## src/rtl/booth_multiplier_fp32.sv

```systemverilog
// rtl/booth_multiplier_fp32.sv - sequential FP32 multiplier, radix-4 Booth, one partial product per cycle
module booth_multiplier_fp32 #(
  parameter logic [31:0] QNAN = 32'h7FC0_0000
) (
  input  logic        clk,
  input  logic        rst,
  input  logic        start,
  input  logic [31:0] a,
  input  logic [31:0] b,
  output logic        busy,
  output logic        done,
  output logic [31:0] product
);

  // 26-bit zero-extended multiplier significand needs ceil(26/2) radix-4 digits
  localparam int ITERS = 13;

  typedef enum logic [1:0] {IDLE, ITER, NORM, DONE} state_t;

  state_t             state;
  state_t             state_nxt;
  logic [3:0]         cnt;
  logic [23:0]        mcand;
  logic [26:0]        mplier;      // {2'b00, significand, m[-1]=0}
  logic signed [49:0] acc;
  logic signed [9:0]  exp_sum;     // ea + eb - 127
  logic               sign;
  logic               special;
  logic [31:0]        special_val;

  // operand classification at the accepting edge
  logic        a_zero, a_inf, a_nan, b_zero, b_inf, b_nan, op_sign;
  logic        special_nxt;
  logic [31:0] special_val_nxt;

  // Booth recoding and partial product
  logic [2:0]         triplet;
  logic [4:0]         shamt;
  logic signed [49:0] mcand_ext;
  logic signed [49:0] pp_sel;
  logic signed [49:0] pp_shift;

  // normalise / round / pack
  logic [47:0]        p;
  logic               p_hi;
  logic [22:0]        mant_raw;
  logic               guard;
  logic               sticky;
  logic               round_up;
  logic [23:0]        mant_sum;
  logic [22:0]        mant_fin;
  logic signed [9:0]  exp_n;
  logic [31:0]        norm_result;

  // classify operands; subnormals are flushed to zero, specials bypass the datapath
  always_comb begin
    a_zero          = (a[30:23] == 8'd0);
    b_zero          = (b[30:23] == 8'd0);
    a_inf           = (a[30:23] == 8'hFF) && (a[22:0] == 23'd0);
    b_inf           = (b[30:23] == 8'hFF) && (b[22:0] == 23'd0);
    a_nan           = (a[30:23] == 8'hFF) && (a[22:0] != 23'd0);
    b_nan           = (b[30:23] == 8'hFF) && (b[22:0] != 23'd0);
    op_sign         = a[31] ^ b[31];
    special_nxt     = 1'b1;
    special_val_nxt = QNAN;
    if (a_nan || b_nan) begin
      special_val_nxt = QNAN;
    end else if ((a_inf && b_zero) || (b_inf && a_zero)) begin
      special_val_nxt = QNAN;
    end else if (a_inf || b_inf) begin
      special_val_nxt = {op_sign, 8'hFF, 23'd0};
    end else if (a_zero || b_zero) begin
      special_val_nxt = {op_sign, 31'd0};
    end else begin
      special_nxt     = 1'b0;
    end
  end

  // recode {m[2i+1], m[2i], m[2i-1]} into a digit in {-2..+2} and weight it by 4^i
  always_comb begin
    shamt     = {cnt, 1'b0};
    triplet   = mplier[shamt +: 3];
    mcand_ext = $signed({26'd0, mcand});
    pp_sel    = '0;
    case (triplet)
      3'b001, 3'b010: pp_sel = mcand_ext;
      3'b011:         pp_sel = mcand_ext <<< 1;
      3'b100:         pp_sel = -(mcand_ext <<< 1);
      3'b101, 3'b110: pp_sel = -mcand_ext;
      default:        pp_sel = '0;
    endcase
    pp_shift  = pp_sel <<< shamt;
  end

  // significand product in [1,4): pick the window, round to nearest even, range-check the exponent
  always_comb begin
    p    = acc[47:0];
    p_hi = p[47];
    if (p_hi) begin
      mant_raw = p[46:24];
      guard    = p[23];
      sticky   = |p[22:0];
    end else begin
      mant_raw = p[45:23];
      guard    = p[22];
      sticky   = |p[21:0];
    end
    round_up = guard & (sticky | mant_raw[0]);
    mant_sum = {1'b0, mant_raw} + {23'd0, round_up};
    mant_fin = mant_sum[23] ? 23'd0 : mant_sum[22:0];
    exp_n    = exp_sum + $signed({9'd0, p_hi}) + $signed({9'd0, mant_sum[23]});
    if (special) begin
      norm_result = special_val;
    end else if (exp_n >= 10'sd255) begin
      norm_result = {sign, 8'hFF, 23'd0};
    end else if (exp_n <= 10'sd0) begin
      norm_result = {sign, 31'd0};
    end else begin
      norm_result = {sign, exp_n[7:0], mant_fin};
    end
  end

  // state register
  always_ff @(posedge clk or negedge rst) begin
    if (!rst) state <= IDLE;
    else      state <= state_nxt;
  end

  // next-state and status outputs; start is only honoured in IDLE
  always_comb begin
    state_nxt = state;
    busy      = (state != IDLE);
    done      = (state == DONE);
    case (state)
      IDLE: if (start) state_nxt = ITER;
      ITER: if (cnt == 4'(ITERS - 1)) state_nxt = NORM;
      NORM: state_nxt = DONE;
      DONE: state_nxt = IDLE;
      default: state_nxt = IDLE;
    endcase
  end

  // datapath: capture operands, accumulate partial products, register the packed result
  always_ff @(posedge clk or negedge rst) begin
    if (!rst) begin
      cnt         <= '0;
      mcand       <= '0;
      mplier      <= '0;
      acc         <= '0;
      exp_sum     <= '0;
      sign        <= 1'b0;
      special     <= 1'b0;
      special_val <= '0;
      product     <= '0;
    end else begin
      case (state)
        IDLE: if (start) begin
          mcand       <= {1'b1, a[22:0]};
          mplier      <= {2'b00, 1'b1, b[22:0], 1'b0};
          acc         <= '0;
          cnt         <= '0;
          sign        <= op_sign;
          exp_sum     <= $signed({2'b00, a[30:23]}) + $signed({2'b00, b[30:23]}) - 10'sd127;
          special     <= special_nxt;
          special_val <= special_val_nxt;
        end
        ITER: begin
          acc <= acc + pp_shift;
          cnt <= cnt + 4'd1;
        end
        NORM: product <= norm_result;
        default: ;
      endcase
    end
  end

endmodule

```

## config.mk

```make
export PLATFORM = asap7
export DESIGN_NAME = booth_multiplier_fp32
export DESIGN_NICKNAME = d
export VERILOG_FILES = /design/src/rtl/booth_multiplier_fp32.sv
export SDC_FILE = /design/constraint.sdc
export NUM_CORES = 1
export LEC_CHECK = 0
export BUFFER_PORTS_ARGS = -buffer_cell BUFx2_ASAP7_75t_R
export CORE_MARGIN = 3
export CORE_UTILIZATION = 28
export CORNER = BC
export CTS_BUF_LIST = BUFx4_ASAP7_75t_R BUFx8_ASAP7_75t_R BUFx16f_ASAP7_75t_R
export DETAILED_ROUTE_END_ITERATION = 8
export PLACE_DENSITY_LB_ADDON = 0.15
export SETUP_SLACK_MARGIN = 40.0
export SKIP_LAST_GASP = 1
export SYNTH_ARGS = -nofsm -noshare
export SYNTH_HDL_FRONTEND = slang
export SYNTH_SLANG_ARGS = --single-unit
export TNS_END_PERCENT = 50
```

## constraint.sdc

```tcl
# times in ps, capacitances in fF
create_clock -name clk -period 1405 [get_ports clk]
set_clock_uncertainty 10 [all_clocks]
set_input_delay 70.25 -clock clk [delete_from_list [all_inputs] [get_ports clk]]
set_output_delay 70.25 -clock clk [all_outputs]
set_load 1 [all_outputs]
```

==> results of run 1 <==
-- per-stage QoR --
stage / utilization (%) / area [µm²] / setup slack (ps) / hold slack [ps] / cells
2_1_floorplan: - / 266.9 / 656.1 / 26.87 / 2261
3_3_place_gp: 29.46 / 271.3 / 429.5 / 28.25 / 2496
3_5_place_dp: 29.49 / 271.6 / 419.9 / 28.11 / 2497
4_1_cts: 30.35 / 279.5 / 413.8 / 0.3434 / 2530
5_1_grt: 30.86 / 284.2 / 368.1 / 2.676 / 2594
6_report: 30.86 / 284.2 / 410.8 / 4.195 / 2594
-- worst paths after layout --
check | start | endpoint | slack, ps | cells after the start
setup / recovery | acc[47] | product[11] | 411 | 27
hold / removal | start | state[0] | 4 | 3
setup reg to reg | acc[47] | product[11] | 411 | 27
hold reg to reg | product[2] | product[2] | 29 | 1
max in group asynchronous | rst | mcand[1] | 1238 | 2
min in group asynchronous | rst | product[15] | 7 | 1
-- cells by family after synthesis --
logic type / Yosys count / synth area share (%)
and+or+nand+nor: 766 / 27.81
AOI/OAI and AO/OA: 727 / 33.64
buffers and inverters: 311 / 7.295
DFF: 148 / 21.54
xor gates and xnor gates: 118 / 7.312
adders and majority gates: 43 / 2.391
other: 1 / 0.01680
-- registers in the layout (all words and copies together) (netlist names) --
signal       cells
state            2
mcand           24
product         32
cnt              4
special_val      3
exp_sum         10
special          1
acc             48
mplier          23
sign             1
-- layout make-up --
| class | instances | area, µm² | share of cell area (%) |
|---|---|---|---|
| Tie cell | 148 | 6.474 | 2.278 |
| Sequential cell | 148 | 56.10 | 19.74 |
| Clock inverter | 11 | 1.925 | 0.6772 |
| Timing Repair Buffer | 180 | 13.65 | 4.802 |
| Multi-Input combinational cell | 1654 | 185.3 | 65.20 |
| Tap cell | 281 | 8.194 | 2.883 |
| Inverter | 151 | 6.605 | 2.324 |
| Clock buffer | 21 | 5.934 | 2.088 |
-- cells in the mapped netlist, types with 2 or more instances --
cell / n
AND2x2: 145
AND3x1: 80
AND4x1: 53
AND5x1: 14
AO211x2: 13
AO21x1: 185
AO221x1: 54
AO222x2: 4
AO22x1: 28
AO31x2: 8
AO32x1: 25
AO33x2: 2
AOI211x1: 12
AOI21x1: 39
AOI221x1: 7
AOI22x1: 18
BUFx2: 138
BUFx3: 15
BUFx4: 2
BUFx6f: 3
DFFASRHQNx1: 148
FAx1: 8
INVx1: 151
MAJx2: 35
NAND2x1: 100
NAND3x1: 8
NOR2x1: 55
NOR3x1: 16
OA211x2: 61
OA21x2: 144
OA221x2: 3
OA22x2: 11
OA31x2: 23
OA33x2: 5
OAI21x1: 66
OAI22x1: 16
OR2x2: 77
OR3x1: 90
OR4x1: 90
OR5x1: 36
XNOR2x1: 8
XNOR2x2: 77
XOR2x2: 33
-- metal layers --
metal / wire length [µm] / up-vias
M1: - / 8039
M2: 3405 / 12590
M3: 3736 / 1009
M4: 591 / 105
M5: 182 / 0
M6: 0 / 0
M7: 0 / -
-- worst register-to-register path, stage by stage (launching register included) --
cell and delay (ps):
DFFASRHQNx1 110, INVx1 104, AND2x2 47, OR5x1 47
OR3x1 30, OR2x2 20, NOR2x1 17, NAND2x1 15
OR4x1 31, OR2x2 21, NOR2x1 14, NAND2x1 15
OR4x1 35, OR5x1 46, OR4x1 36, NOR2x1 15
FAx1 26, OR3x1 35, OR2x2 25, AND4x1 15
AO21x1 16, OA211x2 26, AND2x2 16, AO22x1 19
AO222x2 38, OR5x1 59, INVx1 52, AO32x1 32
-- cell usage in the layout, fill, tap and decap left out, types with 11 or more instances in the layout --
cell,instances
OA22x2,11
NOR3x1,16
AOI211x1,12
AO21x1,185
BUFx16f,16
BUFx3,13
OA211x2,61
AO221x1,54
INVx1,151
AO32x1,25
OAI22x1,16
NAND2x1,100
MAJx2,35
XOR2x2,33
OR2x2,77
OR4x1,90
OAI21x1,66
AND2x2,145
DFFASRHQNx1,148
AOI22x1,18
OA31x2,23
AOI21x1,39
OR3x1,90
AND3x1,79
AO211x2,13
AND4x1,53
XNOR2x2,77
OR5x1,36
TIEHIx1,148
OA21x2,144
AND5x1,14
AO22x1,28
BUFx2,164
NOR2x1,55
-- timing repair --
item                                   in CTS  in global routing
hold buffers                                1                 64
setup buffers                               0                  0
endpoints found under the hold margin       1                 47
==> out/metrics.yaml, run 1 <==
crit_arrival_ps: 1033
cts.sinks: 148
wl_per_cell_um: 3.052
via_per_inst: 8.382
die_height_um: 36.50
ant_nets: 0
fmax_ghz: 1.006
fp-row-count: 112
synth-main-ff-cell: "DFFASRHQNx1"
io_buffer_count: 100
drive_above_1_share_pct: 37.14
synth-seq-area-share_pct: 21.54
setup_tns_ps: 0
status: "complete, no violations"
cts-root-buf: "BUFx8"
path_max_fanout: 31
clockBufferDepth: 2
routed_wl_mm: 7.916
yosys_warnings: 1
clock_latency_ps: 94
numCtsBuffers: 17
busiest_layer: "M2"
area_growth_syn_to_layout_pct: 9.120
yosys.area.top_type: "DFFASRHQNx1"
period_share_pct: 70.76
m2_usage_pct: 16.56
core_area_um2: 921.0
dpl.hpwl_mm: 6.047
cp-end-kind: "flip-flop"
drv_slew: 0
hold_class: "input pin to flip-flop"
grt_setup_unrepaired: "no"
required_ps: 1444
syn-instance-count: 2114
syn_area_per_cell_um2: 0.1232
drt_iter0_drc: 575
ys_types: 51
antennaDiodeCount: 0
path_buf_inv: 2
max_stage_delay_ps: 110
critical_path_class: "flip-flop to flip-flop"
ys_ff_latch: 148
crit_family: "simple AND/OR/NAND/NOR gates"
synth_top_area_share_pct: 21.54
die_w_um: 36.50
grt_usage_pct: 6.877
start_kind: "flip-flop"
overflow: 0
initial_core_util_pct: 28.28
grt_pass1_wl_mm: 11.59
grt_pass1_vias: 18750
cpMaxStageDelayCell: "DFFASRHQNx1"
grt_max_degree: 89
slew_headroom_pct: 14.65
netlist_area_um2: 260.4
gp_congestion: 0.5824
synthArstFlopShare_pct: 100.0
htree_levels: 4
cts_tree: "built"
fin_crit_ps: 994.2
dieArea_mm2: 0.001332
synth_area_leaders: "DFFASRHQNx1 (22%), AO21x1 (6.2%), OA21x2 (5.6%)"
use_m4_pct: 2.187
remaining_drc_errors: 0
hold_viol: 0
worst_slew_pin_slew_ps: 273.1
dr_total_vias: 21740
m3_usage_pct: 13.20
first_pass_iters: 5
finalSetupViolations: 0
cap_violations: 0
fillCellCount: 4370
clk_pin_slew_ps: 12
ios: 101
nNetsFinal: 2375
cts_resized: 0
Power of run 1 is left out: the tool's default activity adds up to more than one toggle a clock period on the data nets, which glitch-free logic cannot reach.
==> run 2: changes to the inputs <==
==> constraint.sdc (replaced) <==
# times in ps, capacitances in fF
create_clock -name clk -period 980 [get_ports clk]
set_clock_uncertainty 10 [all_clocks]
set_input_delay 49 -clock clk [delete_from_list [all_inputs] [get_ports clk]]
set_output_delay 49 -clock clk [all_outputs]
set_load 1 [all_outputs]
==> run 2 against run 1 <==
Setup slack worse by 280 ps. Largest cell class unchanged. Die area unchanged. Utilization up 0.22 points. Critical path depth up 1. Via count up 0.94%. Critical path type unchanged. Sequential share of layout area down 0.14 points. Global-route usage about the same. Critical endpoint unchanged. Highest routed layer unchanged.
==> out/metrics.yaml, run 2 (same netlist as run 1, synthesis figures left out) <==
layout_common_cells: "AO21x1 (185), BUFx2 (171), INVx1 (151)"
period_share_pct: 86.26  # +15 points
gp_congestion: 0.5898  # +1.3%
grt_setup_unrepaired: "no"
dp.cells: 2500  # +0.12%
start_kind: "flip-flop"
cp-end-kind: "flip-flop"
drt_iter0_drc: 576  # +0.17%
finalSetupViolations: 0  # unchanged
crit_arrival_ps: 884  # -150 ps
grt_usage_pct: 6.905  # +0.029 points
drive_above_1_share_pct: 37.41  # +0.27 points
initial_core_util_pct: 28.28  # unchanged
ant_nets: 0  # unchanged
dpl.hpwl_mm: 6.137  # +1.5%
cpMaxStageDelayCell: "OR5x1"
reg_top3: "acc x48, product x32, mcand x24"
largest_reg_flops: 48  # unchanged
cts-root-buf: "BUFx8"
hold_class: "input pin to flip-flop"
worst_slew_pin_slew_ps: 210.0  # -63.08 ps
grt_max_degree: 61  # -31%
path_max_fanout: 30  # -3.2%
die_w_um: 36.50  # unchanged
overflow: 0  # unchanged
io_buffer_count: 100  # unchanged
hold_viol: 0  # unchanged
layout.cells.most_common: "AO21x1"
htree_levels: 4  # unchanged
grt_pass1_vias: 18910  # +0.86%
status: "complete, no violations"
slew_headroom_pct: 34.36  # +20 points
cap_violations: 0  # unchanged
cts.sinks: 148  # unchanged
setup_tns_ps: 0  # unchanged
cts_tree: "built"
fp-row-count: 112  # unchanged
clockBufferDepth: 2  # unchanged
drv_slew: 0  # unchanged
dr_total_vias: 21950  # +0.94%
required_ps: 1018  # -426 ps
via_per_inst: 8.428  # +0.56%
fin_crit_ps: 845.3  # -148.9 ps
routed-wl-m4_um: 611  # +3.4%
core_area_um2: 921.0  # unchanged
m3RoutedLength_mm: 3.729  # -0.19%
ios: 101  # unchanged
max_stage_delay_ps: 58  # -52 ps
clk_pin_slew_ps: 13  # about the same
cts_setup_buffers: 0  # unchanged
routed_wl_mm: 7.999  # +1.0%
first_pass_iters: 4  # -1
die_height_um: 36.50  # unchanged
final_cell_count_no_fill: 2604  # +0.39%
dp_slack_ps: 139.0  # -281.0 ps
remaining_drc_errors: 0  # unchanged
dieArea_mm2: 0.001332  # unchanged
regMostFlops: "acc"
critical_path_class: "flip-flop to flip-flop"
setup_ws_ps: 134.7  # -276.1 ps
wl_m2_mm: 3.478  # +2.1%
antennaDiodeCount: 0  # unchanged
area_growth_syn_to_layout_pct: 9.893
fmax_ghz: 1.183  # +18%
clock_latency_ps: 71  # -23 ps
numCtsBuffers: 17  # unchanged
nNetsFinal: 2385  # +0.42%
wl_per_cell_um: 3.072  # +0.66%
grt_pass1_wl_mm: 11.66  # +0.66%
## run 2: cell count changes in the layout (fill, tap and decap cells not counted), moves of 2 or more
cell | previous run | this run
INVx3 | 2 | 0
BUFx8 | 4 | 1
CKINVDCx8 | 0 | 5
BUFx2 | 164 | 171
BUFx3 | 13 | 18
## run 2: stage by stage
stage	cell area [µm²]	hold slack, ps	util (%)
after floorplan	266.9	22.10	-
after global placement	271.6	27.80	29.49
after detailed placement	271.6	28.26	29.49
after CTS	286.2	0.5344	31.07
after global routing	286.2	1.860	31.07
final	286.2	5.761	31.07
## run 2: routing by layer
metal | GRT usage, % | up-vias | share of wire [%]
M1 | - | 8058 | -
M2 | 17.04 | 12670 | 43
M3 | 13.21 | 1101 | 47
M4 | 1.869 | 117 | 7.6
M5 | 1.380 | 0 | 2.3
M6 | 0 | 0 | 0
M7 | 0 | - | 0
## run 2: path summary, 6_finish.rpt
check                           start  slack [ps]     endpoint  cells past startpoint
setup / recovery              acc[47]         135  product[11]                     28
hold / removal                  b[30]           6   exp_sum[8]                      4
setup reg to reg              acc[47]         135  product[11]                     28
hold reg to reg            product[2]          28   product[2]                      1
max in group asynchronous         rst         835    mcand[10]                      5
min in group asynchronous         rst           7  product[26]                      4
## run 2: final cells by class
type,count,area (µm²)
Timing Repair Buffer,190,14.19
Tap cell,281,8.194
Clock inverter,15,4.024
Sequential cell,148,56.10
Tie cell,148,6.474
Multi-Input combinational cell,1654,185.3
Fill cell,4334,634.8
Clock buffer,17,5.307
Inverter,151,6.605
## run 2: timing repair
action / CTS / global route
endpoints found under the hold margin: 88 / 0
setup endpoints to repair: 0 / 0
gates resized for setup: 0 / 0
hold buffers: 72 / 0
## run 2: worst max-delay path: cells and delay by family (launching register included)
| kind | cells | cell delay [ps] |
|---|---|---|
| and+or+nand+nor | 19 | 503 |
| DFF | 1 | 45 |
| AOI/OAI and AO/OA | 5 | 127 |
| adders and majority gates | 1 | 25 |
| buffers and inverters | 3 | 98 |
Power of run 2 is left out for the same reason.
==> run 3: changes to the inputs <==
--- a/config.mk
+++ b/config.mk
@@ -5,7 +5,7 @@
 export SDC_FILE = /design/constraint.sdc
 export NUM_CORES = 1
 export LEC_CHECK = 0
-export BUFFER_PORTS_ARGS = -buffer_cell BUFx2_ASAP7_75t_R
+export BUFFER_PORTS_ARGS = -buffer_cell BUFx3_ASAP7_75t_R
 export CORE_MARGIN = 3
 export CORE_UTILIZATION = 28
 export CORNER = BC
==> constraint.sdc (replaced) <==
# times in ps, capacitances in fF
create_clock -name clk -period 751 [get_ports clk]
set_clock_uncertainty 10 [all_clocks]
set_input_delay 37.55 -clock clk [delete_from_list [all_inputs] [get_ports clk]]
set_output_delay 37.55 -clock clk [all_outputs]
set_load 1 [all_outputs]
==> run 3 against run 2 <==
Flip-flop and latch count stayed put. Non-clock buffer count is 115 higher. Register-to-register slack worse by 73 ps. Clock-buffer cell count is 1 higher. Global-route usage hardly changed. Critical endpoint is now product[2]. Via count is 1.2% higher. Setup slack worse by 73 ps. Critical path type unchanged. Utilization is 0.98 points higher. Sequential share of layout area is 0.60 points lower.
==> out/metrics.yaml, run 3 (same netlist as run 1, synthesis figures left out) <==
clockBufferDepth: 2  # unchanged
core_area_um2: 921.0  # unchanged
initial_core_util_pct: 28.28  # unchanged
grt_max_degree: 55  # -9.8%
gp_congestion: 0.5886  # -0.20%
multi_input_area_um2: 185.6  # +0.17%
nNetsFinal: 2501  # +4.9%
grt_pass1_vias: 19360  # +2.4%
first_pass_iters: 4  # unchanged
cts.sinks: 148  # unchanged
cap_violations: 0  # unchanged
ios: 101  # unchanged
crit_arrival_ps: 730  # -154 ps
grt_pass1_wl_mm: 11.64  # -0.22%
finalSetupViolations: 0  # unchanged
grt_usage_pct: 6.901  # about the same
layout_common_cells: "AO21x1 (185), BUFx3 (155), INVx1 (149)"
ff2ff_setup_slack_ps: 62  # -73 ps
crit_path_start: "acc[47]"
dpl.hpwl_mm: 6.164  # +0.43%
drive_above_1_share_pct: 40.65  # +3.2 points
critical_path_class: "flip-flop to flip-flop"
antennaDiodeCount: 0  # unchanged
overflow: 0  # unchanged
numCtsBuffers: 17  # unchanged
area_growth_syn_to_layout_pct: 13.34
final_core_util_pct: 32.05  # +0.98 points
start_kind: "flip-flop"
drv_slew: 0  # unchanged
grt_setup_unrepaired: "no"
seq_area_um2: 56.10  # unchanged
clock_latency_ps: 67  # -4 ps
setup_ws_ps: 61.91  # -72.78 ps
hold_viol: 0  # unchanged
via_per_inst: 8.169  # -3.1%
crit_path_end: "product[2]"
ant_nets: 0  # unchanged
wl_per_cell_um: 2.922  # -4.9%
largest_reg_flops: 48  # unchanged
period_share_pct: 91.76  # +5.5 points
fin_crit_ps: 689.1  # -156.2 ps
slew_headroom_pct: 37.23  # +2.9 points
remaining_drc_errors: 0  # unchanged
worst_slew_pin_slew_ps: 200.9  # -9.179 ps
required_ps: 792  # -226 ps
dr_total_vias: 22210  # +1.2%
routed_wl_mm: 7.945  # -0.68%
die_height_um: 36.50  # unchanged
worst-r2r-cell-count: 27  # -3.6%
die_w_um: 36.50  # unchanged
regMostFlops: "acc"
fmax_ghz: 1.451  # +23%
cts-root-buf: "BUFx8"
cts_tree: "built"
setup_tns_ps: 0  # unchanged
timing.rr.end: "product[2]"
io_buffer_count: 100  # unchanged
path_max_fanout: 5  # -83%
reg_top3: "acc x48, product x32, mcand x24"
dp_slack_ps: -12.07  # -151.0 ps
fp-row-count: 112  # unchanged
layout.cells.most_common: "AO21x1"
hold_class: "input pin to asynchronous set/reset pin"
drt_iter0_drc: 534  # -7.3%
timing.rr.start: "acc[47]"
fillCellCount: 4457  # +2.8%
htree_levels: 4  # unchanged
dieArea_mm2: 0.001332  # unchanged
status: "complete, no violations"
clk_pin_slew_ps: 10  # -2 ps
cp-end-kind: "flip-flop"
[run 3: critical path, cell delays in order, from the launching register on]
cell and delay [ps]:
DFFASRHQNx1 55, INVx2 10, AND2x2 18, OR5x1 34
OR3x1 24, OR2x2 22, NOR2x2 12, NAND2x2 9
OR4x1 28, OR2x2 22, NOR2x2 12, NAND2x2 9
OR4x1 28, OR5x1 35, OR4x1 35, NOR2x1 17
FAx1 18, OR3x1 28, OR2x2 21, AND4x1 15
AO21x1 15, OA211x2 27, AND2x2 16, AO22x1 18
AO222x2 34, OR5x2 51, OR4x1 35, OAI21x1 7
[run 3: through the flow]
stage	instance area, µm²	cells	hold slack (ps)
floorplan	267.3	2261	10.65
global placement	275.6	2524	28.32
detailed placement	275.6	2524	28.41
CTS	294.0	2707	0.07817
global route	295.2	2719	4.341
finish	295.2	2719	7.338
[run 3: per-layer routing]
layer | global-route usage, % | wire (µm)
M3 | 13.42 | 3769
M6 | 0 | 0
M7 | 0 | 0
M5 | 1.327 | 165
M2 | 16.80 | 3420
M4 | 1.884 | 589
[run 3: how the worst min path moves through the flow]
stage | depth (start not counted) | start | end | slack, ps
after floorplan | 0 | rst | acc[0] | 11
after global placement | 1 | special_val[31] | special_val[31] | 28
after detailed placement | 1 | product[23] | product[23] | 28
after CTS | 5 | b[0] | mplier[1] | 0.08
after global routing | 5 | b[2] | mplier[3] | 4
final | 4 | rst | product[5] | 7
[run 3: cell type report]
cell class / instances / area share, %
clock inverters: 13 / 0.6174
flip-flops and latches: 148 / 19.01
multi-input cells: 1654 / 62.88
repair inverters: 1 / 0.02470
tie cells: 148 / 2.193
well taps: 281 / 2.776
inverters: 151 / 2.257
repair buffers: 305 / 8.412
clock buffers: 18 / 1.833
[run 3: repair_timing]
action / in CTS / in global routing
pin swaps: 9 / 12
hold buffers: 145 / 0
endpoints found under the setup margin: 22 / 28
setup buffers: 7 / 11
hold endpoints to repair: 115 / 0
gates resized for setup: 2 / 2
cloned: 0 / 1
Power of run 3 is left out for the same reason.
